The PDK used here is ASAP7 with modified .lib files: the timing, capacitance and power values were changed, while the .lef, .gds and wire RC files are unchanged. All results below are for the modified .lib, and differ from what the original PDK gives.

### src/rtl/alu_multiciclo.sv
// Multicycle ALU: registered single-cycle ops, shift-add multiply and restoring divide,
// one bit per cycle, with valid/ready handshakes on both sides.
module alu_multiciclo #(
  parameter int unsigned N   = 32,
  parameter int unsigned SHW = $clog2(N)
) (
  input  logic         clk,
  input  logic         rst,
  input  logic         in_valid,
  output logic         in_ready,
  input  logic [N-1:0] a,
  input  logic [N-1:0] b,
  input  logic [3:0]   aluControl,
  output logic         out_valid,
  input  logic         out_ready,
  output logic [N-1:0] resultado,
  output logic         cout,
  output logic         zero,
  output logic         neg,
  output logic         overflow,
  output logic         busy
);

  localparam int unsigned CW = $clog2(N) + 1;

  typedef enum logic [1:0] {StIdle, StMul, StDiv, StHold} state_e;

  state_e          state_q, state_d;
  logic [2*N-1:0]  acc_q, acc_d;
  logic [N-1:0]    b_q, b_d;
  logic [CW-1:0]   cnt_q, cnt_d;
  logic [N-1:0]    res_q, res_d;
  logic            cout_q, cout_d, zero_q, zero_d, neg_q, neg_d, ovf_q, ovf_d;

  logic            accept;
  logic [N:0]      sum_w, dif_w;
  logic [N-1:0]    sc_res;
  logic            sc_cout, sc_neg, sc_ovf, sc_zero;

  // Multiply: acc holds {partial product high, remaining multiplier bits}
  logic [N:0]      mul_sum;
  logic [2*N-1:0]  mul_next;
  // Divide: acc holds {remainder, remaining dividend / quotient bits}
  logic [N:0]      div_shift;
  logic [N-1:0]    div_sub;
  logic            div_ge;
  logic [2*N-1:0]  div_next;

  assign in_ready  = (state_q == StIdle) | ((state_q == StHold) & out_ready);
  assign accept    = in_valid & in_ready;
  assign out_valid = (state_q == StHold);
  assign busy      = (state_q == StMul) | (state_q == StDiv);
  assign resultado = res_q;
  assign cout      = cout_q;
  assign zero      = zero_q;
  assign neg       = neg_q;
  assign overflow  = ovf_q;

  always_comb begin
    sum_w   = {1'b0, a} + {1'b0, b};
    dif_w   = {1'b0, a} - {1'b0, b};
    sc_res  = '0;
    sc_cout = 1'b0;
    sc_neg  = 1'b0;
    sc_ovf  = 1'b0;
    unique case (aluControl)
      4'b0000: begin
        sc_res  = sum_w[N-1:0];
        sc_cout = sum_w[N];
        sc_neg  = sum_w[N-1];
        sc_ovf  = (a[N-1] == b[N-1]) & (sum_w[N-1] != a[N-1]);
      end
      4'b0001, 4'b0111: begin
        sc_res  = dif_w[N-1:0];
        sc_cout = ~dif_w[N];
        sc_neg  = dif_w[N-1];
        sc_ovf  = (a[N-1] != b[N-1]) & (dif_w[N-1] != a[N-1]);
      end
      4'b0100: sc_res = a >> b[SHW-1:0];
      4'b0101: sc_res = a << b[SHW-1:0];
      4'b0110: sc_res = b;
      4'b1000: sc_res = a & b;
      4'b1001: sc_res = a | b;
      4'b1010: sc_res = ~a;
      4'b1011: sc_res = a ^ b;
      default: sc_res = '0;
    endcase
    // Undefined opcodes report every flag low, including zero.
    sc_zero = (sc_res == '0) & (aluControl[3:2] != 2'b11);
  end

  always_comb begin
    mul_sum   = {1'b0, acc_q[2*N-1:N]} + {1'b0, b_q};
    mul_next  = acc_q[0] ? {mul_sum, acc_q[N-1:1]} : {1'b0, acc_q[2*N-1:1]};
    div_shift = {acc_q[2*N-1:N], acc_q[N-1]};
    div_ge    = (div_shift >= {1'b0, b_q});
    div_sub   = div_shift[N-1:0] - b_q;
    div_next  = div_ge ? {div_sub, acc_q[N-2:0], 1'b1}
                       : {div_shift[N-1:0], acc_q[N-2:0], 1'b0};
  end

  always_comb begin
    state_d = state_q;
    acc_d   = acc_q;
    b_d     = b_q;
    cnt_d   = cnt_q;
    res_d   = res_q;
    cout_d  = cout_q;
    zero_d  = zero_q;
    neg_d   = neg_q;
    ovf_d   = ovf_q;
    unique case (state_q)
      StIdle, StHold: begin
        if (accept) begin
          if (aluControl == 4'b0010 || aluControl == 4'b0011) begin
            state_d = (aluControl == 4'b0010) ? StMul : StDiv;
            acc_d   = {{N{1'b0}}, a};
            b_d     = b;
            cnt_d   = CW'(N);
          end else begin
            state_d = StHold;
            res_d   = sc_res;
            cout_d  = sc_cout;
            zero_d  = sc_zero;
            neg_d   = sc_neg;
            ovf_d   = sc_ovf;
          end
        end else if (state_q == StHold && out_ready) begin
          state_d = StIdle;
        end
      end
      StMul: begin
        acc_d = mul_next;
        cnt_d = cnt_q - CW'(1);
        if (cnt_q == CW'(1)) begin
          state_d = StHold;
          res_d   = mul_next[N-1:0];
          cout_d  = 1'b0;
          zero_d  = (mul_next[N-1:0] == '0);
          neg_d   = 1'b0;
          ovf_d   = |mul_next[2*N-1:N];
        end
      end
      StDiv: begin
        acc_d = div_next;
        cnt_d = cnt_q - CW'(1);
        if (cnt_q == CW'(1)) begin
          state_d = StHold;
          res_d   = div_next[N-1:0];
          cout_d  = 1'b0;
          zero_d  = (div_next[N-1:0] == '0);
          neg_d   = 1'b0;
          ovf_d   = (b_q == '0);
        end
      end
      default: state_d = StIdle;
    endcase
  end

  always_ff @(posedge clk or posedge rst) begin
    if (rst) begin
      state_q <= StIdle;
      acc_q   <= '0;
      b_q     <= '0;
      cnt_q   <= '0;
      res_q   <= '0;
      cout_q  <= 1'b0;
      zero_q  <= 1'b0;
      neg_q   <= 1'b0;
      ovf_q   <= 1'b0;
    end else begin
      state_q <= state_d;
      acc_q   <= acc_d;
      b_q     <= b_d;
      cnt_q   <= cnt_d;
      res_q   <= res_d;
      cout_q  <= cout_d;
      zero_q  <= zero_d;
      neg_q   <= neg_d;
      ovf_q   <= ovf_d;
    end
  end

endmodule

### config.mk
export PLATFORM = asap7
export DESIGN_NAME = alu_multiciclo
export DESIGN_NICKNAME = d
export VERILOG_FILES = /design/src/rtl/alu_multiciclo.sv
export SDC_FILE = /design/constraint.sdc
export NUM_CORES = 1
export LEC_CHECK = 0
export BUFFER_PORTS_ARGS = -buffer_cell BUFx2_ASAP7_75t_R
export CORE_UTILIZATION = 58
export CORNER = TC
export CTS_BUF_LIST = BUFx4_ASAP7_75t_R
export DETAILED_ROUTE_END_ITERATION = 8
export PLACE_DENSITY_LB_ADDON = 0.1
export REMOVE_ABC_BUFFERS = 1
export SYNTH_ARGS = -nofsm -noshare
export SYNTH_HDL_FRONTEND = slang
export SYNTH_SLANG_ARGS = --single-unit
export TC_NLDM_LIB_FILES = /design/modified/asap7sc7p5t_AO_RVT_TT_nldm_211120.lib /design/modified/asap7sc7p5t_INVBUF_RVT_TT_nldm_220122.lib /design/modified/asap7sc7p5t_OA_RVT_TT_nldm_211120.lib /design/modified/asap7sc7p5t_SIMPLE_RVT_TT_nldm_211120.lib /design/modified/asap7sc7p5t_SEQ_RVT_TT_nldm_220123.lib
### constraint.sdc
# times in ps, capacitances in fF
create_clock -name clk -period 785 [get_ports clk]
set_input_delay 235.5 -clock clk [delete_from_list [all_inputs] [get_ports clk]]
set_output_delay 235.5 -clock clk [all_outputs]
set_load 5 [all_outputs]
### asap7_excerpts/config.mk
# Excerpt of asap7/config.mk
# The design's config.mk overrides what is set with ?=.
export DONT_USE_CELLS          = *x1p*_ASAP7* *xp*_ASAP7*
export DONT_USE_CELLS          += SDF* ICG*
export MIN_ROUTING_LAYER       ?= M2
export MIN_CLK_ROUTING_LAYER   ?= M4
export MAX_ROUTING_LAYER       ?= M7
### asap7_excerpts/tech.lef
# Excerpt of asap7/lef/asap7_tech_1x_201209.lef
LAYER M1
  TYPE ROUTING ;
  DIRECTION VERTICAL ;
  PITCH 0.036 ;
  WIDTH 0.018 ;
END M1
LAYER M2
  TYPE ROUTING ;
  DIRECTION HORIZONTAL ;
  WIDTH 0.018 ;
  PITCH 0.045 0.036 ;
END M2
LAYER M3
  TYPE ROUTING ;
  DIRECTION VERTICAL ;
  PITCH 0.036 ;
  WIDTH 0.018 ;
END M3
LAYER M4
  TYPE ROUTING ;
  DIRECTION HORIZONTAL ;
  PITCH 0.048 ;
  WIDTH 0.024 ;
END M4
LAYER M5
  TYPE ROUTING ;
  DIRECTION VERTICAL ;
  PITCH 0.048 ;
  WIDTH 0.024 ;
END M5
LAYER M6
  TYPE ROUTING ;
  DIRECTION HORIZONTAL ;
  PITCH 0.064 ;
  WIDTH 0.032 ;
END M6
LAYER M7
  TYPE ROUTING ;
  DIRECTION VERTICAL ;
  PITCH 0.064 ;
  WIDTH 0.032 ;
  TYPE ROUTING ;
  DIRECTION VERTICAL ;
END M7
# Excerpt of asap7/lef/asap7sc7p5t_28_R_1x_220121a.lef
SITE asap7sc7p5t
  CLASS CORE ;
  SIZE 0.054 BY 0.270 ;
END asap7sc7p5t
### asap7_excerpts/setRC.tcl
# Excerpt of asap7/setRC.tcl
# kohm/um and fF/um, for estimates until the routed wires are extracted.
set_layer_rc -layer M2 -resistance 4.62311E-02 -capacitance 1.84542E-01
set_layer_rc -layer M3 -resistance 3.63251E-02 -capacitance 1.53955E-01
set_layer_rc -layer M4 -resistance 2.03083E-02 -capacitance 1.89434E-01
set_layer_rc -layer M5 -resistance 1.93005E-02 -capacitance 1.71593E-01
set_layer_rc -layer M6 -resistance 1.18619E-02 -capacitance 1.76146E-01
set_layer_rc -layer M7 -resistance 1.25311E-02 -capacitance 1.47030E-01
set_wire_rc -signal -resistance 3.23151E-02 -capacitance 1.73323E-01
set_wire_rc -clock -resistance 5.13971E-02 -capacitance 1.44549E-01
### asap7_excerpts/modified/cells.lib
/* modified .lib: these are not the original PDK's values */
/* An excerpt, not the whole library; the values are the modified ones that the flow read. Cells:
   for some kinds of gate, the type with the most instances after synthesis (run 1). It also covers
   part of the worst setup path after synthesis (run 1). Some of that path's arcs have their delay
   table, with only the index points near the path's slews and loads. Of an arc's conditions, only
   those that set its delay on the path are kept. Further tables are examples, with their first few
   index points only. Units and nominal conditions, the same in each file, are given once. Other
   cells, attributes and tables are omitted. */
/* /design/modified/asap7sc7p5t_AO_RVT_TT_nldm_211120.lib (modified) */
library (asap7sc7p5t_AO_RVT_TT_nldm_211120) {
  delay_model : table_lookup;
  capacitive_load_unit (1,ff);
  leakage_power_unit : "1pW";
  time_unit : "1ps";
  voltage_unit : "1V";
  nom_voltage : 0.7;
  lu_table_template (delay_template_7x7_x1) {
    variable_1 : input_net_transition;
    variable_2 : total_output_net_capacitance;
  }
  cell (AO21x1_ASAP7_75t_R) {
    area : 0.08748;
    leakage_power () {
      value : 241.453;
    }
    pin (Y) {
      direction : output;
      function : "(A1 * A2) + (B)";
      max_capacitance : 46.08;
    }
    pin (A1) {
      direction : input;
      capacitance : 0.528224;
      rise_capacitance : 0.528224;
      fall_capacitance : 0.520105;
    }
    pin (A2) {
      direction : input;
      capacitance : 0.541519;
      rise_capacitance : 0.541519;
      fall_capacitance : 0.541129;
    }
    pin (B) {
      direction : input;
      capacitance : 0.5422;
      rise_capacitance : 0.536284;
      fall_capacitance : 0.5422;
    }
  }
  cell (AOI211x1_ASAP7_75t_R) {
    area : 0.17496;
    pin (Y) {
      direction : output;
      function : "(!A1 * !B * !C) + (!A2 * !B * !C)";
      max_capacitance : 46.08;
      timing () {
        related_pin : "B";
        timing_sense : negative_unate;
        timing_type : combinational;
        when : "(!A1 * A2 * !C)";
        cell_rise (delay_template_7x7_x1) {
          index_1 ("10, 20, 40");
          index_2 ("0.72, 1.44, 2.88");
          values ( \
            "11.0801, 14.4098, 20.9792", \
            "13.0205, 16.3873, 22.9565", \
            "15.7512, 19.7867, 26.9031" \
          );
        }
      }
    }
    pin (A1) {
      direction : input;
      capacitance : 0.780284;
      rise_capacitance : 0.772693;
      fall_capacitance : 0.780284;
    }
    pin (A2) {
      direction : input;
      capacitance : 0.859805;
      rise_capacitance : 0.84481;
      fall_capacitance : 0.859805;
    }
    pin (B) {
      direction : input;
      capacitance : 0.836638;
      rise_capacitance : 0.823615;
      fall_capacitance : 0.836638;
    }
    pin (C) {
      direction : input;
      capacitance : 0.91598;
      rise_capacitance : 0.91598;
      fall_capacitance : 0.915334;
    }
  }
}
/* /design/modified/asap7sc7p5t_INVBUF_RVT_TT_nldm_220122.lib (modified) */
library (asap7sc7p5t_INVBUF_RVT_TT_nldm_211120) {
  lu_table_template (delay_template_7x7_x1) {
    variable_1 : input_net_transition;
    variable_2 : total_output_net_capacitance;
  }
  cell (BUFx2_ASAP7_75t_R) {
    area : 0.0729;
    leakage_power () {
      value : 244.203;
    }
    pin (Y) {
      direction : output;
      function : "A";
      max_capacitance : 92.16;
      timing () {
        related_pin : "A";
        timing_sense : positive_unate;
        timing_type : combinational;
        cell_fall (delay_template_7x7_x1) {
          index_1 ("10, 20, 40, 80");
          index_2 ("1.44, 2.88, 5.76, 11.52");
          values ( \
            "26.4021, 30.4244, 37.3194, 49.9985", \
            "31.2229, 35.133, 41.9403, 54.753", \
            "39.6554, 43.7823, 50.7045, 63.4347", \
            "51.2873, 55.7336, 63.012, 75.8797" \
          );
        }
      }
    }
    pin (A) {
      direction : input;
      capacitance : 0.42208;
      rise_capacitance : 0.42208;
      fall_capacitance : 0.422042;
    }
  }
  cell (INVx1_ASAP7_75t_R) {
    area : 0.04374;
    leakage_power () {
      value : 121.758;
    }
    pin (Y) {
      direction : output;
      function : "!A";
      max_capacitance : 46.08;
      timing () {
        related_pin : "A";
        timing_sense : negative_unate;
        timing_type : combinational;
        cell_rise (delay_template_7x7_x1) {
          index_1 ("5, 10, 20");
          index_2 ("0.72, 1.44, 2.88");
          values ( \
            "5.18036, 7.38094, 11.6816", \
            "6.52452, 8.71193, 12.9847", \
            "8.6949, 11.4514, 15.8735" \
          );
        }
      }
    }
    pin (A) {
      direction : input;
      capacitance : 0.626127;
      rise_capacitance : 0.626127;
      fall_capacitance : 0.625843;
    }
  }
}
/* /design/modified/asap7sc7p5t_OA_RVT_TT_nldm_211120.lib (modified) */
library (asap7sc7p5t_OA_RVT_TT_nldm_211120) {
  lu_table_template (delay_template_7x7_x1) {
    variable_1 : input_net_transition;
    variable_2 : total_output_net_capacitance;
  }
  power_lut_template (power_template_7x7_x1) {
    variable_1 : input_transition_time;
    variable_2 : total_output_net_capacitance;
  }
  cell (OA211x2_ASAP7_75t_R) {
    area : 0.11664;
    leakage_power () {
      value : 185.382;
    }
    pin (Y) {
      direction : output;
      function : "(A1 * B * C) + (A2 * B * C)";
      max_capacitance : 92.16;
      internal_power () {
        related_pin : "C";
        when : "(!A1 * A2 * B)";
        rise_power (power_template_7x7_x1) {
          index_1 ("5, 10");
          index_2 ("1.44, 2.88");
          values ( \
            "0.12954, 0.133795", \
            "0.128183, 0.132534" \
          );
        }
      }
    }
    pin (A1) {
      direction : input;
      capacitance : 0.356307;
      rise_capacitance : 0.35268;
      fall_capacitance : 0.356307;
    }
    pin (A2) {
      direction : input;
      capacitance : 0.377343;
      rise_capacitance : 0.377155;
      fall_capacitance : 0.377343;
    }
    pin (B) {
      direction : input;
      capacitance : 0.287483;
      rise_capacitance : 0.287483;
      fall_capacitance : 0.282911;
    }
    pin (C) {
      direction : input;
      capacitance : 0.295251;
      rise_capacitance : 0.295251;
      fall_capacitance : 0.288975;
    }
  }
  cell (OA22x2_ASAP7_75t_R) {
    area : 0.1458;
    pin (Y) {
      direction : output;
      function : "(A1 * B1) + (A1 * B2) + (A2 * B1) + (A2 * B2)";
      max_capacitance : 92.16;
      timing () {
        related_pin : "B1";
        timing_sense : positive_unate;
        timing_type : combinational;
        when : "(A1 * !A2 * !B2)";
        cell_rise (delay_template_7x7_x1) {
          index_1 ("5, 10");
          index_2 ("1.44, 2.88");
          values ( \
            "23.9408, 27.9015", \
            "25.3041, 29.2538" \
          );
        }
      }
    }
    pin (A1) {
      direction : input;
      capacitance : 0.399482;
      rise_capacitance : 0.394621;
      fall_capacitance : 0.399482;
    }
    pin (A2) {
      direction : input;
      capacitance : 0.42768;
      rise_capacitance : 0.42768;
      fall_capacitance : 0.427252;
    }
    pin (B1) {
      direction : input;
      capacitance : 0.365111;
      rise_capacitance : 0.365053;
      fall_capacitance : 0.365111;
    }
    pin (B2) {
      direction : input;
      capacitance : 0.404901;
      rise_capacitance : 0.404901;
      fall_capacitance : 0.399939;
    }
  }
}
/* /design/modified/asap7sc7p5t_SIMPLE_RVT_TT_nldm_211120.lib (modified) */
library (asap7sc7p5t_SIMPLE_RVT_TT_nldm_211120) {
  lu_table_template (delay_template_7x7_x1) {
    variable_1 : input_net_transition;
    variable_2 : total_output_net_capacitance;
  }
  power_lut_template (power_template_7x7_x1) {
    variable_1 : input_transition_time;
    variable_2 : total_output_net_capacitance;
  }
  cell (AND2x2_ASAP7_75t_R) {
    area : 0.08748;
    leakage_power () {
      value : 269.615;
    }
    pin (Y) {
      direction : output;
      function : "(A * B)";
      max_capacitance : 92.16;
    }
    pin (A) {
      direction : input;
      capacitance : 0.333495;
      rise_capacitance : 0.333495;
      fall_capacitance : 0.324371;
    }
    pin (B) {
      direction : input;
      capacitance : 0.363162;
      rise_capacitance : 0.362957;
      fall_capacitance : 0.363162;
    }
  }
  cell (AND5x1_ASAP7_75t_R) {
    area : 0.11664;
    pin (Y) {
      direction : output;
      function : "(A * B * C * D * E)";
      max_capacitance : 368.64;
      timing () {
        related_pin : "E";
        timing_sense : positive_unate;
        timing_type : combinational;
        cell_rise (delay_template_7x7_x1) {
          index_1 ("5, 10, 20, 40");
          index_2 ("5.76, 11.52");
          values ( \
            "52.1491, 72.4021", \
            "52.9905, 73.2373", \
            "54.3592, 74.5992", \
            "56.5545, 76.8105" \
          );
        }
      }
    }
    pin (A) {
      direction : input;
      capacitance : 0.355663;
      rise_capacitance : 0.354345;
      fall_capacitance : 0.355663;
    }
    pin (B) {
      direction : input;
      capacitance : 0.322687;
      rise_capacitance : 0.322687;
      fall_capacitance : 0.315316;
    }
    pin (C) {
      direction : input;
      capacitance : 0.322046;
      rise_capacitance : 0.322046;
      fall_capacitance : 0.313871;
    }
    pin (D) {
      direction : input;
      capacitance : 0.323039;
      rise_capacitance : 0.323039;
      fall_capacitance : 0.314134;
    }
    pin (E) {
      direction : input;
      capacitance : 0.348467;
      rise_capacitance : 0.348467;
      fall_capacitance : 0.338869;
    }
  }
  cell (MAJx2_ASAP7_75t_R) {
    area : 0.13122;
    leakage_power () {
      value : 450.308;
    }
    pin (Y) {
      direction : output;
      function : "(A * B) + (A * C) + (B * C)";
      max_capacitance : 92.16;
      timing () {
        related_pin : "C";
        timing_sense : positive_unate;
        timing_type : combinational;
        when : "(A * !B)";
        cell_rise (delay_template_7x7_x1) {
          index_1 ("10, 20, 40, 80");
          index_2 ("1.44, 2.88");
          values ( \
            "22.9027, 26.4147", \
            "25.2763, 28.7674", \
            "29.2792, 32.8233", \
            "35.2369, 38.8796" \
          );
        }
      }
    }
    pin (A) {
      direction : input;
      capacitance : 0.585666;
      rise_capacitance : 0.585309;
      fall_capacitance : 0.585666;
    }
    pin (B) {
      direction : input;
      capacitance : 1.10516;
      rise_capacitance : 1.09639;
      fall_capacitance : 1.10516;
    }
    pin (C) {
      direction : input;
      capacitance : 0.93983;
      rise_capacitance : 0.93983;
      fall_capacitance : 0.939014;
    }
  }
  cell (NAND2x1_ASAP7_75t_R) {
    area : 0.08748;
    leakage_power () {
      value : 116.781;
    }
    pin (Y) {
      direction : output;
      function : "(!A) + (!B)";
      max_capacitance : 46.08;
      timing () {
        related_pin : "A";
        timing_sense : negative_unate;
        timing_type : combinational;
        cell_rise (delay_template_7x7_x1) {
          index_1 ("5, 10");
          index_2 ("0.72, 1.44");
          values ( \
            "12.7638, 16.4098", \
            "14.8738, 18.6394" \
          );
        }
      }
    }
    pin (A) {
      direction : input;
      capacitance : 0.772343;
      rise_capacitance : 0.772343;
      fall_capacitance : 0.744097;
    }
    pin (B) {
      direction : input;
      capacitance : 0.772458;
      rise_capacitance : 0.771298;
      fall_capacitance : 0.772458;
    }
  }
  cell (NOR2x1_ASAP7_75t_R) {
    area : 0.08748;
    leakage_power () {
      value : 113.247;
    }
    pin (Y) {
      direction : output;
      function : "(!A * !B)";
      max_capacitance : 46.08;
      timing () {
        related_pin : "A";
        timing_sense : negative_unate;
        timing_type : combinational;
        cell_rise (delay_template_7x7_x1) {
          index_1 ("5, 10");
          index_2 ("0.72, 1.44, 2.88");
          values ( \
            "9.8759, 12.8614, 18.7428", \
            "11.4759, 14.4849, 20.3969" \
          );
        }
      }
    }
    pin (A) {
      direction : input;
      capacitance : 0.771047;
      rise_capacitance : 0.742082;
      fall_capacitance : 0.771047;
    }
    pin (B) {
      direction : input;
      capacitance : 0.783229;
      rise_capacitance : 0.783229;
      fall_capacitance : 0.781327;
    }
  }
  cell (OR2x2_ASAP7_75t_R) {
    area : 0.08748;
    leakage_power () {
      value : 189.234;
    }
    pin (Y) {
      direction : output;
      function : "(A) + (B)";
      max_capacitance : 92.16;
      timing () {
        related_pin : "A";
        timing_sense : positive_unate;
        timing_type : combinational;
        cell_rise (delay_template_7x7_x1) {
          index_1 ("5, 10, 20");
          index_2 ("1.44, 2.88, 5.76");
          values ( \
            "19.6246, 23.203, 29.6043", \
            "21.4958, 25.0911, 31.4954", \
            "25.0675, 28.6164, 35.018" \
          );
        }
      }
    }
    pin (A) {
      direction : input;
      capacitance : 0.50165;
      rise_capacitance : 0.490503;
      fall_capacitance : 0.50165;
    }
    pin (B) {
      direction : input;
      capacitance : 0.515556;
      rise_capacitance : 0.515556;
      fall_capacitance : 0.514363;
    }
  }
  cell (TIEHIx1_ASAP7_75t_R) {
    area : 0.04374;
    leakage_power () {
      value : 1.03466;
    }
    pin (H) {
      direction : output;
      function : "1";
    }
  }
  cell (XNOR2x2_ASAP7_75t_R) {
    area : 0.16038;
    leakage_power () {
      value : 574.785;
    }
    pin (Y) {
      direction : output;
      function : "(A * B) + (!A * !B)";
      max_capacitance : 92.16;
      timing () {
        related_pin : "B";
        timing_sense : negative_unate;
        timing_type : combinational;
        when : "!A";
        cell_fall (delay_template_7x7_x1) {
          index_1 ("10, 20, 40");
          index_2 ("1.44, 2.88");
          values ( \
            "47.7216, 52.573", \
            "51.2392, 56.1232", \
            "56.4968, 61.3744" \
          );
        }
      }
      internal_power () {
        related_pin : "B";
        when : "!A";
        rise_power (power_template_7x7_x1) {
          index_1 ("5, 10");
          index_2 ("1.44, 2.88, 5.76");
          values ( \
            "0.308505, 0.313443, 0.318296", \
            "0.306011, 0.310744, 0.315419" \
          );
        }
      }
    }
    pin (A) {
      direction : input;
      capacitance : 0.933749;
      rise_capacitance : 0.929657;
      fall_capacitance : 0.933749;
    }
    pin (B) {
      direction : input;
      capacitance : 0.902734;
      rise_capacitance : 0.902734;
      fall_capacitance : 0.802339;
    }
  }
}
/* /design/modified/asap7sc7p5t_SEQ_RVT_TT_nldm_220123.lib (modified) */
library (asap7sc7p5t_SEQ_RVT_TT_nldm_220123) {
  lu_table_template (delay_template_7x7) {
    variable_1 : input_net_transition;
    variable_2 : total_output_net_capacitance;
  }
  power_lut_template (passive_power_template_7x1) {
    variable_1 : input_transition_time;
  }
  cell (DFFASRHQNx1_ASAP7_75t_R) {
    area : 0.37908;
    leakage_power () {
      value : 470.345;
    }
    pin (QN) {
      direction : output;
      function : "IQN";
      max_capacitance : 46.08;
      timing () {
        related_pin : "CLK";
        timing_sense : non_unate;
        timing_type : rising_edge;
        cell_rise (delay_template_7x7) {
          index_1 ("5, 10");
          index_2 ("0.72, 1.44, 2.88");
          values ( \
            "45.6445, 50.2606, 57.8514", \
            "47.1795, 51.7941, 59.3901" \
          );
        }
      }
    }
    pin (CLK) {
      direction : input;
      capacitance : 0.333287;
      rise_capacitance : 0.333287;
      fall_capacitance : 0.331989;
      internal_power () {
        when : "(!D * !RESETN * !SETN * !QN)";
        rise_power (passive_power_template_7x1) {
          index_1 ("5, 10, 20");
          values ( \
            "0.307066, 0.303724, 0.298112" \
          );
        }
      }
    }
    pin (D) {
      direction : input;
      capacitance : 0.404409;
      rise_capacitance : 0.404409;
      fall_capacitance : 0.402304;
    }
    pin (RESETN) {
      direction : input;
      capacitance : 0.532649;
      rise_capacitance : 0.532649;
      fall_capacitance : 0.530873;
    }
    pin (SETN) {
      direction : input;
      capacitance : 0.777204;
      rise_capacitance : 0.775613;
      fall_capacitance : 0.777204;
    }
    ff (IQN,IQNN) {
      clear : "!SETN";
      clocked_on : "CLK";
      next_state : "!D";
      preset : "!RESETN";
    }
  }
}
Results with the modified .lib:
Yosys cells after proc, flatten, opt, wreduce, memory -nomap -nowiden:

Cells that the tools add are included.

* bits in writable memories: 0
* output and inout port bits: 39
* bits in latches: 0
* register bits after elaboration: 140
* memories kept: 0
* ROM bits: 0

* $mul: 0
* bitwise logic cells: 12
* shift operators: 2
* divide/modulo/power cells: 0
* muxes and demuxes: 40
* $add $sub $neg: 5
* reductions and logical operators: 17
* magnitude comparators: 1
* eq/ne operators: 27

Operator list (number)
* 32-bit one-hot mux with 9 select lines: 1
* 64-bit two-way mux: 4
* 64-bit one-hot mux with 3 select lines: 1
* 32-bit zero test: 4
* 32-bit two-way mux: 4
* 32-bit one-hot mux with 3 select lines: 1
* 32-bit by 32-bit adder with 33-bit output: 2
* 33-bit by 32-bit greater-or-equal comparator with 1-bit output: 1
* 32-bit by 32-bit subtractor with 33-bit output: 1
* 32-bit AND: 1
* 32-bit inverter: 1
* 32-bit bitwise OR: 1
* 32-bit OR reduction: 1
* 32-bit by 5-bit << shifter with 32-bit output: 1
* 32-bit by 5-bit right shift with 32-bit output: 1
* 32-bit subtractor: 1
* 32-bit bitwise XOR: 1
* 4-bit by 3-bit == test with 1-bit output (second input constant): 4
* 4-bit == test (second input constant): 4
* 1-bit two-way mux: 13
* 6-bit two-way mux: 2
* 6-bit one-hot mux with 2 select lines: 1
* 2-bit two-way mux: 5
* 1-bit one-hot mux with 2 select lines: 5
* other kinds (24): 43

Depth between registers and ports, before layout:

Gate-level depths: netlist (run 1).

* depth in word-level cells: 8
* gate-level depth with buffers: 19
* depth with buffers taken out: 16

Worst setup path before layout (run 1):

OpenSTA, ideal clock, no wires.

* path type: in2reg
* from: input b[0]
* to: register zero_q (netlist: zero)
* stages: 19
* setup slack: -16.4 ps
* required time: 768.6 ps
* buffers on the path: 5
* arrival time: 784.9 ps
* cells stage by stage: BUFx3 -> BUFx2 -> BUFx2 -> BUFx2 -> AND2x2 -> FAx1 -> MAJx2 -> MAJx2 -> XNOR2x2 -> AO221x1 -> AOI211x1 -> AND2x2 -> AND5x1 -> AND5x1 -> AND5x1 -> AND4x1 -> AND4x1 -> OA22x2 -> BUFx6f

* longest elaborated chain between the ends: 7
* elaborated cells on any way between the ends: 13
* those cells by class: 2 x add/sub; 2 x shift; 4 x mux; 4 x bitwise; 1 x reduce/logical

RTL lines
* start, declared: RTL line 12 `input logic [N-1:0] b,`
* 32-bit by 32-bit subtractor with 33-bit output, or another cell as far along: RTL line 61 `dif_w = {1'b0, a} - {1'b0, b};`
* 32-bit one-hot mux with 9 select lines *: RTL line 66 `unique case (aluControl)`
* 32-bit zero test *: RTL line 89 `sc_zero = (sc_res == '0) & (aluControl[3:2] != 2'b11);`
* 1-bit AND *: RTL line 89
* 1-bit two-way mux *: RTL line 115 `if (aluControl == 4'b0010 || aluControl == 4'b0011) begin`
* 1-bit two-way mux *: RTL line 114 `if (accept) begin`
* 1-bit one-hot mux with 3 select lines *: RTL line 112 `unique case (state_q)`
* end signal, assigned: RTL line 178 `zero_q <= zero_d;`
* end, declared: RTL line 33 `logic cout_q, cout_d, zero_q, zero_d, neg_q, neg_d, ovf_q, ovf_d;`

Every way passes the cells marked *; elsewhere a longest branch is shown, timed or not. The select of a mux whose other input is x is not followed.
A chain may end at the register's enable or synchronous reset.

Final worst setup path (run 1):

* from: input b[1]
* to: register zero_q (netlist: zero)

The elaborated chain is that of the path after synthesis.

The excerpt's cells in the synthesized netlist (run 1):

Instances and area
* BUFx2: number 264, area of all instances 19.246 um^2
* OA211x2: number 231, area of all instances 26.944 um^2
* AND2x2: number 223, area of all instances 19.508 um^2
* INVx1: number 218, area of all instances 9.535 um^2
* AO21x1: number 203, area of all instances 17.758 um^2
* XNOR2x2: number 177, area of all instances 28.387 um^2
* NAND2x1: number 153, area of all instances 13.384 um^2
* DFFASRHQNx1: number 140, area of all instances 53.071 um^2
* OR2x2: number 103, area of all instances 9.010 um^2
* MAJx2: number 101, area of all instances 13.253 um^2
* NOR2x1: number 75, area of all instances 6.561 um^2
* OA22x2: number 41, area of all instances 5.978 um^2
* AOI211x1: number 22, area of all instances 3.849 um^2
* AND5x1: number 18, area of all instances 2.100 um^2
* TIEHIx1: number 1, area of all instances 0.044 um^2
* other types (33): number 893, area of all instances 108.883 um^2
* all cells: number 2863, area of all instances 337.512 um^2

Worst setup path after synthesis (run 1), arc by arc:

OpenSTA, ideal clock, no wires.

* path type: in2reg
* input arrival: 235.5 ps

Arcs
* BUFx3: arc A to Y, edge in and out fall to fall, slew at the input 0.0 ps, output load 4.45 fF, arc delay 25.2 ps
* BUFx2: arc A to Y, edge in and out fall to fall, slew at the input 19.2 ps, output load 3.96 fF, arc delay 37.3 ps
* BUFx2: arc A to Y, edge in and out fall to fall, slew at the input 23.5 ps, output load 5.65 fF, arc delay 43.2 ps
* BUFx2: arc A to Y, edge in and out fall to fall, slew at the input 30.7 ps, output load 5.90 fF, arc delay 46.9 ps
* AND2x2: arc A to Y, edge in and out fall to fall, slew at the input 32.0 ps, output load 1.46 fF, arc delay 25.3 ps
* FAx1: arc CI to CON, edge in and out fall to rise, slew at the input 9.1 ps, output load 2.09 fF, arc delay 28.9 ps
* MAJx2: arc C to Y, edge in and out rise to rise, slew at the input 53.0 ps, output load 1.48 fF, arc delay 31.3 ps
* MAJx2: arc C to Y, edge in and out rise to rise, slew at the input 12.7 ps, output load 0.90 fF, arc delay 22.2 ps
* XNOR2x2: arc B to Y, edge in and out rise to fall, slew at the input 10.5 ps, output load 0.42 fF, arc delay 44.5 ps
* AO221x1: arc A2 to Y, edge in and out fall to fall, slew at the input 11.4 ps, output load 0.84 fF, arc delay 24.7 ps
* AOI211x1: arc B to Y, edge in and out fall to rise, slew at the input 10.4 ps, output load 0.74 fF, arc delay 11.3 ps
* AND2x2: arc B to Y, edge in and out rise to rise, slew at the input 16.9 ps, output load 0.35 fF, arc delay 17.6 ps
* AND5x1: arc E to Y, edge in and out rise to rise, slew at the input 6.3 ps, output load 0.35 fF, arc delay 33.3 ps
* AND5x1: arc E to Y, edge in and out rise to rise, slew at the input 11.7 ps, output load 0.35 fF, arc delay 34.2 ps
* AND5x1: arc E to Y, edge in and out rise to rise, slew at the input 11.7 ps, output load 0.41 fF, arc delay 34.4 ps
* AND4x1: arc A to Y, edge in and out rise to rise, slew at the input 12.1 ps, output load 0.38 fF, arc delay 22.5 ps
* AND4x1: arc B to Y, edge in and out rise to rise, slew at the input 10.1 ps, output load 0.37 fF, arc delay 23.3 ps
* OA22x2: arc B1 to Y, edge in and out rise to rise, slew at the input 10.0 ps, output load 0.95 fF, arc delay 24.0 ps
* BUFx6f: arc A to Y, edge in and out rise to rise, slew at the input 11.4 ps, output load 0.40 fF, arc delay 19.4 ps

* arrival time: 784.9 ps
* required time: 768.6 ps
* setup slack: -16.4 ps

Results with the modified .lib:
==> flow_summary.yaml, run 1 <==
outcome:
  outcome: "completed"
timing:
  finalSetupViolations: 0
  min_period_over_period_pct: 82.3
  report.final.slew_viol_count: 0
  tns_ps: 0
  post-route-min-period_ps: 646
  worst_pin_slew_ps: 227
  hold_viol_final: 0
  fin_worst_skew_ps: 7.05
  slew_headroom_pct: 28.9
  fmax_mhz: 1550
  grt_setup_unrepaired: "false"
global_route:
  overflow: 0
  grt_usage_pct: 17.1
  grt_max_degree: 60
  grt_pass1_wl_um: 14400
  grt_pass1_vias: 24491
clocking:
  h-tree-depth: 4
  cts_tree: "done"
  clock_path_buffers: 2
  numCtsBuffers: 17
  cts_setup_buffers: 0
  clock_latency_ps: 103
  post_cts_resized: 0
  clk_pin_slew_ps: 32
  cts_hold_buf: 0
  cts-root-buf: "BUFx4"
  clkSinkCount: 140
routing:
  via_count: 28860
  drcViolationCount: 0
  avgViaCountPerCell: 9.42
  dr_wl_m4_um: 1210
  wl_m2_um: 3240
  drt_wl_total_um: 9980
  initialDrtViolationCount: 879
  firstDrtPassIters: 4
  antenna_left: 0
  wl_m3_um: 5140
  drt-wirelength-per-cell_um: 3.26
critical_path:
  reg2reg_to: "overflow"
  crit_path_end_kind: "register"
  r2r_slack_ps: 190
  startpoint_type: "input pin"
  r2r-start: "b_q[6]"
  rr_worst_depth: 13
  timing.critical_path.fanout_max: 20
  worstPathRequired_ps: 868
  timing_worst_setup_path_type: "input pin to register"
  arrival_ps: 729
synthesis:
  avgSynthCellArea_um2: 0.118
  synthAdderAreaFrac_pct: 4.17
  yosys_warnings: 1
  netlist_area_um2: 338
  yosysSeqAreaShare_pct: 15.7
  syn_inst: 2863
  async_reset_ff_share_pct: 100
  synth_compound_area_share_pct: 35.4
  synth-seq-cells: 140
  yosys_most_used_dff: "DFFASRHQNx1"
  synth_cell_types: 48
  synth_comb_area_leader: "compound AO/OA/AOI/OAI gates"
  synthSimpleGateAreaFrac_pct: 22.1
  synth_xor_area_share_pct: 12.4
floorplanning:
  core_um2: 579
  die_x_um: 26.1
  io_pins: 111
  die_h_um: 26.1
  start_util_pct: 58.3
  num_rows: 89
  die_area_um2: 682
placed_design:
  port_buffers: 110
  placed_area_um2: 338
  gp_congestion: 0.714
  hpwl_um: 7950
worst_hold_path:
  hp-start: "resultado[18]"
  hold_depth: 1
  min_path_type: "register to register"
  min_to: "resultado[18]"
finish:
  nNetsFinal: 2950
  antenna_cells: 0
  area_growth_pct: 1.17
  layout-drive-gt1-share_pct: 47.8
  stdcell_area_um2: 341
  mostFrequentLayoutCells: "OA211x2 (231), AND2x2 (223), INVx1 (217)"
  mostFrequentLayoutCell: "OA211x2"
pwr:
  power.leakage_nw: 433
  pwr_density_cell_nw_per_um2: 8070
  ir_drop_v: 0.00291
run:
  maxCapViolCount: 0
worst max path at each step:
stage | start | to | slack [ps] | cells after the start
floorplan | out_ready | acc_q[53] | 83 | 6
global placement | b[1] | zero | 49 | 15
detailed placement | b[1] | zero | 47 | 15
CTS | b[1] | zero | 152 | 15
global route | b[1] | zero | 142 | 15
finish | b[1] | zero | 139 | 15
logic make-up after synthesis:
kind of cell	after synthesis
fa+ha+maj	105
buf+inv	534
compound gates	997
simple gates	826
other cells	1
xor+xnor	260
flops	140
metal layers:
metal | share of wire (%) | track usage (%)
M5 | 3.7 | 4.19
M2 | 32 | 37.8
M3 | 52 | 37.3
M7 | 0.19 | 0.296
M4 | 12 | 3.09
M6 | 0.020 | 0.00921
power breakdown:
part	switching (W)	internal, W
Sequential	0.000212	0.000445
Combinational	0.000950	0.00104
Clock	0.0000765	0.0000344
flip-flops by register name (all words and copies together), names as in the netlist:
signal	cells
cout	1
state_q	2
acc_q	64
b_q	32
neg	1
resultado	32
cnt_q	6
zero	1
overflow	1
layout make-up:
| class | count | area [um2] |
|---|---|---|
| multi-input cells | 2188 | 250 |
| fillers | 3266 | 237 |
| flip-flops and latches | 140 | 53.1 |
| repair buffers | 167 | 14.1 |
| inverters | 220 | 9.70 |
| tie cells | 140 | 6.12 |
| well taps | 178 | 5.19 |
| clock buffers | 17 | 1.74 |
| clock inverters | 15 | 1.25 |
worst max-delay path: stages:
cell,delay [ps]
BUFx3,40
BUFx3,58
NAND2x1,34
OA211x2,39
OAI21x1,13
OA21x2,28
NAND3x1,27
AND4x1,33
AND5x1,35
AND5x1,39
AND5x1,37
AND5x1,35
AND4x1,23
AND4x1,24
OA22x2,23
through the flow:
step / power [W] / setup WS (ps) / util [%] / instances / hold WS (ps)
2_1_floorplan: 0.00230 / 83.3 / - / 2688 / 46.7
3_3_place_gp: 0.00260 / 49.0 / 58.5 / 3033 / 48.8
3_5_place_dp: 0.00262 / 46.7 / 58.5 / 3033 / 49.4
4_1_cts: 0.00273 / 152 / 59.0 / 3065 / 47.7
5_1_grt: 0.00285 / 142 / 59.0 / 3065 / 48.4
6_report: 0.00276 / 139 / 59.0 / 3065 / 47.5
synthesized netlist by cell type, drive strengths merged, types with 50 or more instances:
cell         n  area share, %
BUF        314            7.2
OR2        103            2.7
AND2       223            5.8
XOR2        72            3.4
OA211      231            8.0
XNOR2      188            9.0
AOI21       50            1.7
AND3        85            2.2
MAJ        101            3.9
INV        220            2.9
DFFASRHQN  140             16
NAND2      153            4.0
OA21       177            5.4
AO221       67            2.9
OAI21       51            1.8
AO21       203            5.3
OR3         91            2.4
NOR2        75            1.9
No activity file was read; power rests on OpenSTA's default activity.
==> inputs of run 2 (changes only) <==
Settings changed: ABC_AREA set to 1.
Clock period 785 ps to 575 ps, I/O delays scaled along.
Results with the modified .lib:
==> run 2 against run 1 <==
  * Register-to-register slack got worse by 130 ps
  * Combinational power rose by 65%
  * Die area rose by 8.0%
  * Core utilization rose by 3.3 points
  * Via count rose by 12%
  * Sequential share of layout area fell by 1.9 points
  * Cell area rose by 14%
  * Clock skew rose by 3.9 ps
  * Sequential power rose by 25%
  * Clock-buffer cell count did not move
  * Hold slack got worse by 0.46 ps
  * Critical path type is now register to primary output
  * Largest cell class unchanged
==> flow_summary.yaml, run 2 <==
synthesis:
  synth.largest_area_cell: "AOI21x1"
  synthSimpleGateAreaFrac_pct: 30.0
  yosys_most_used_dff: "DFFASRHQNx1"
  async_reset_ff_share_pct: 100
  yosys_warnings: 1
  syn_inst: 3516
  synth_xor_area_share_pct: 2.54
  synth_most_common_cell: "INVx1"
  avgSynthCellArea_um2: 0.104
  yosysSeqAreaShare_pct: 14.5
  synth_compound_area_share_pct: 41.5
  ys_top_cells_by_area: "AOI21x1 (15%), DFFASRHQNx1 (14%), NOR2x1 (11%), AO21x1 (8.8%), AND2x2 (7.5%)"
  synthAdderAreaFrac_pct: 0.616
  synth_top_area_share_pct: 14.8
  synth-seq-cells: 140
  netlist_area_um2: 367
  synth_comb_area_leader: "compound AO/OA/AOI/OAI gates"
  synth_common_cells: "INVx1 (516), AOI21x1 (466), NOR2x1 (454)"
  synth_cell_types: 44
critical_path:
  timing.critical_path.fanout_max: 13
  worstPathRequired_ps: 403
  timing_worst_setup_path_type: "register to primary output"
  arrival_ps: 365
  crit_path_end_kind: "primary output"
  startpoint_type: "register"
clocking:
  clk_pin_slew_ps: 30
  cts_tree: "done"
  h-tree-depth: 4
  clock_latency_ps: 111
  cts-root-buf: "BUFx4"
  clkSinkCount: 140
  post_cts_resized: 0
  cts_hold_buf: 0
  clock_path_buffers: 2
  numCtsBuffers: 17
  cts_setup_buffers: 0
outcome:
  outcome: "completed"
global_route:
  overflow: 0
  grt_max_degree: 65
  grt_usage_pct: 18.0
  grt_pass1_wl_um: 16300
  grt_pass1_vias: 28644
routing:
  drcViolationCount: 0
  antenna_left: 0
  drt-wirelength-per-cell_um: 2.82
  avgViaCountPerCell: 8.17
  drt_wl_total_um: 11200
  via_count: 32401
  initialDrtViolationCount: 700
  firstDrtPassIters: 4
floorplanning:
  die_h_um: 27.2
  io_pins: 111
  num_rows: 92
  die_area_um2: 737
  core_um2: 624
  die_x_um: 27.2
  start_util_pct: 58.8
pwr:
  combPwrFrac_pct: 77.1
  swShare_pct: 52.7
  pwr_density_cell_nw_per_um2: 11000
  power_switching_w: 0.00225
  clockPowerShare_pct: 3.6
  internal_power_w: 0.00201
  ir_drop_v: 0.00461
  power_frac_seq_pct: 19.3
  power.leakage_nw: 493
timing:
  grt_setup_unrepaired: "false"
  min_period_over_period_pct: 93.4
  fin_ws_ps: 37.7
  report.final.slew_viol_count: 0
  post-route-min-period_ps: 537
  finalSetupViolations: 0
  slew_headroom_pct: 3.06
  hold_viol_final: 0
  fin_worst_skew_ps: 10.9
  fmax_mhz: 1860
  worst_pin_slew_ps: 310
run:
  maxCapViolCount: 0
worst_hold_path:
  min_path_type: "register to register"
finish:
  mostFrequentLayoutCells: "INVx1 (511), AOI21x1 (466), NOR2x1 (454)"
  regMostFlops: "acc_q"
  n_fill_cell: 3742
  nNetsFinal: 3797
  stdcell_area_um2: 389
  mostFrequentLayoutCell: "INVx1"
  largest_reg_flops: 64
  layout-drive-gt1-share_pct: 23.2
  area_growth_pct: 5.90
  antenna_cells: 0
placed_design:
  place_ws_ps: 11.3
  hpwl_um: 9490
  port_buffers: 110
  placed_area_um2: 386
  gp_congestion: 0.695
## run 2: per-layer routing
metal,wire length [um],vias up,global-route usage (%)
M7,0,-,0
M6,2,0,0
M5,686,6,7.22
M4,1210,364,3.80
M3,5810,2408,39.3
M2,3460,17715,36.7
M1,-,11908,-
## run 2: through the flow
| step | utilization (%) | hold WS [ps] | std cells | total power, W | setup TNS (ps) |
|---|---|---|---|---|---|
| CTS | 62.3 | 47.4 | 3964 | 0.00423 | 0 |
| finish | 62.3 | 47.0 | 3964 | 0.00426 | 0 |
| detailed placement | 61.8 | 48.9 | 3933 | 0.00408 | 0 |
| floorplan | - | 47.3 | 3445 | 0.00360 | -32254 |
| global route | 62.3 | 48.4 | 3964 | 0.00443 | 0 |
| global placement | 61.8 | 48.4 | 3933 | 0.00404 | 0 |
## run 2: critical path: stages (launching register included)
cell	delay, ps
DFFASRHQNx1	74
INVx1	16
NOR2x1	16
NOR2x1	68
INVx1	31
BUFx2	48
## run 2: power by group through the flow
stage / registers, W / logic, W / clock network [W]
2_1_floorplan: 0.000785 / 0.00281 / 0
3_3_place_gp: 0.000824 / 0.00321 / 0
3_5_place_dp: 0.000829 / 0.00325 / 0
4_1_cts: 0.000817 / 0.00326 / 0.000153
5_1_grt: 0.000832 / 0.00343 / 0.000163
6_report: 0.000823 / 0.00329 / 0.000152
## run 2: final timing paths
kind	startpoint	to	slack, ps	cells past startpoint
worst max register to register	b_q[2]	acc_q[41]	65	19
min in group asynchronous	rst	acc_q[36]	96	2
worst min-delay path	acc_q[8]	acc_q[8]	47	1
max in group asynchronous	rst	acc_q[4]	347	3
worst min register to register	acc_q[8]	acc_q[8]	47	1
worst max-delay path	state_q[1]	busy	38	5
## run 2: layout make-up
cell class | instances | area [um2] | share of cell area, %
tap | 231 | 6.74 | 1.73
inverter | 526 | 23.3 | 5.98
sequential | 140 | 53.1 | 13.7
clock buffer | 17 | 1.74 | 0.447
clock inverter | 14 | 1.27 | 0.326
multi-input combinational | 2639 | 274 | 70.5
tie | 140 | 6.12 | 1.58
timing repair buffer | 257 | 22.6 | 5.80
## run 2: kinds of logic (layout without fill, tap and decap cells)
logic type / Yosys count / in the layout
adder cells (fa/ha/maj): 15 / 15
XOR/XNOR: 58 / 58
other: 1 / 140
AO/OA/AOI/OAI: 1340 / 1340
AND/OR/NAND/NOR: 1226 / 1226
flip-flops: 140 / 140
buffers and inverters: 736 / 814
==> inputs of run 3 (changes only) <==
Settings changed: ABC_CLOCK_PERIOD_IN_PS set to 575, CORE_UTILIZATION 58 to 45, PLACE_DENSITY_LB_ADDON 0.1 to 0.15.
Results with the modified .lib:
==> run 3 against run 2 <==
  * Global-route usage shrank 2.8 points
  * Combinational power is essentially flat
  * Register-to-register slack gained 3 ps
  * Clock power is essentially flat
  * Maximum frequency shrank 0.18%
  * Final cell count grew 2.4%
  * Hold slack lost 0.44 ps
  * Sequential share of layout area shrank 0.24 points
  * Core utilization shrank 13 points
  * Non-clock buffer count grew 63
  * Worst setup slack lost 0.98 ps
  * Largest cell class unchanged
==> flow_summary.yaml, run 3 (synthesis results as in run 2) <==
outcome:
  outcome: "completed"
placed_design:
  port_buffers: 110
  gp_congestion: 0.670
  placed_area_um2: 393
  hpwl_um: 10100
  place_ws_ps: 7.42
  dp_cells: 4028
clocking:
  h-tree-depth: 4
  cts_hold_buf: 0
  clk_pin_slew_ps: 34
  numCtsBuffers: 17
  cts_tree: "done"
  post_cts_resized: 0
  clock_path_buffers: 2
  clock_latency_ps: 110
  cts-root-buf: "BUFx4"
  clkSinkCount: 140
  cts_setup_buffers: 0
critical_path:
  r2r-start: "b_q[2]"
  path_cells: "INVx1 > NOR2x1 > NOR2x1 > INVx1 > BUFx2"
  reg2reg_to: "acc_q[57]"
  timing_worst_setup_path_type: "register to primary output"
  r2r_slack_ps: 67
  startpoint_type: "register"
  rr_worst_depth: 19
  cp_slowest_cell: "DFFASRHQNx1"
  critPathCapture: "busy"
  timing.critical_path.fanout_max: 19
  max_stage_delay_ps: 73
  crit_start: "state_q[0]"
  arrival_ps: 366
  worstPathRequired_ps: 403
  crit_path_end_kind: "primary output"
timing:
  fin_ws_ps: 36.8
  slew_headroom_pct: 29.0
  fin_worst_skew_ps: 9.80
  grt_setup_unrepaired: "false"
  min_period_over_period_pct: 93.6
  report.final.slew_viol_count: 0
  finalSetupViolations: 0
  fmax_mhz: 1860
  tns_ps: 0
  fin_hold_ws_ps: 46.6
  worst_pin_slew_ps: 227
  hold_viol_final: 0
  post-route-min-period_ps: 538
finish:
  largest_reg_flops: 64
  layout-drive-gt1-share_pct: 24.5
  antenna_cells: 0
  regMostFlops: "acc_q"
  finalNonFillerCells: 4059
  mostFrequentLayoutCell: "INVx1"
  mostFrequentLayoutCells: "INVx1 (511), AOI21x1 (466), NOR2x1 (454)"
  nNetsFinal: 3860
  stdcell_area_um2: 396
  n_fill_cell: 4941
  area_growth_pct: 7.82
routing:
  drt_wl_total_um: 11900
  firstDrtPassIters: 4
  via_count: 32235
  drt-wirelength-per-cell_um: 2.93
  initialDrtViolationCount: 485
  dr_wl_m4_um: 1080
  wl_m3_um: 6330
  drcViolationCount: 0
  top_layer_used: "M7"
  antenna_left: 0
  wl_m2_um: 4070
  avgViaCountPerCell: 7.94
floorplanning:
  start_util_pct: 45.4
  die_h_um: 30.6
  num_rows: 105
  io_pins: 111
  die_area_um2: 934
  die_x_um: 30.6
  core_um2: 808
run:
  maxCapViolCount: 0
pwr:
  pwr_density_cell_nw_per_um2: 10800
  power.leakage_nw: 510
  ir_drop_v: 0.00632
global_route:
  grt_pass1_vias: 28125
  grt_pass1_wl_um: 17000
  grt_usage_pct: 15.1
  grt_max_degree: 84
  overflow: 0
worst_hold_path:
  min_path_type: "register to register"
  hp-start: "acc_q[5]"
## run 3: changes by cell type in the layout (fill, tap and decap cells not counted)
cell	change
BUFx6f	+12
BUFx4	+1
BUFx3	+51
INVx6	-2
INVx2	+3
INVx3	-3
INVx4	+1
## run 3: through the flow
| step | util [%] | total power (W) |
|---|---|---|
| CTS | 48.9 | 0.00426 |
| floorplan | - | 0.00360 |
| detailed placement | 48.6 | 0.00411 |
| global route | 48.9 | 0.00446 |
| global placement | 48.6 | 0.00409 |
| finish | 48.9 | 0.00427 |
## run 3: worst min-delay path by stage
stage / end / depth (start not counted) / slack, ps
floorplan: acc_q[16] / 1 / 47
detailed placement: acc_q[4] / 1 / 49
finish: acc_q[5] / 1 / 47
CTS: acc_q[14] / 1 / 47
global route: acc_q[14] / 1 / 47
global placement: acc_q[14] / 1 / 48
## run 3: area by class of cell
class | instances | area [um2] | share of cell area (%)
well taps | 263 | 7.67 | 1.94
multi-input cells | 2639 | 274 | 69.2
repair buffers | 320 | 28.8 | 7.27
clock buffers | 18 | 1.84 | 0.464
tie cells | 140 | 6.12 | 1.55
flip-flops and latches | 140 | 53.1 | 13.4
inverters | 526 | 23.3 | 5.88
clock inverters | 13 | 1.08 | 0.273
## run 3: where the power goes
group	internal [W]	switching, W	total [W]
combinational	0.00138	0.00193	0.00330
sequential	0.000598	0.000215	0.000813
clock	0.0000481	0.000102	0.000150
total	0.00202	0.00224	0.00427
## run 3: layer usage
metal | GRT usage [%] | up-vias
M4 | 3.04 | 253
M1 | - | 12034
M7 | 0.108 | -
M5 | 3.49 | 2
M3 | 34.2 | 1950
M6 | 0.00669 | 2
M2 | 31.8 | 17994
## run 3: worst max-delay path, delay by kind of cell (launching register included)
kind | cells | cell delay [ps]
buffers and inverters | 3 | 118
DFF | 1 | 72
and+or+nand+nor | 2 | 63
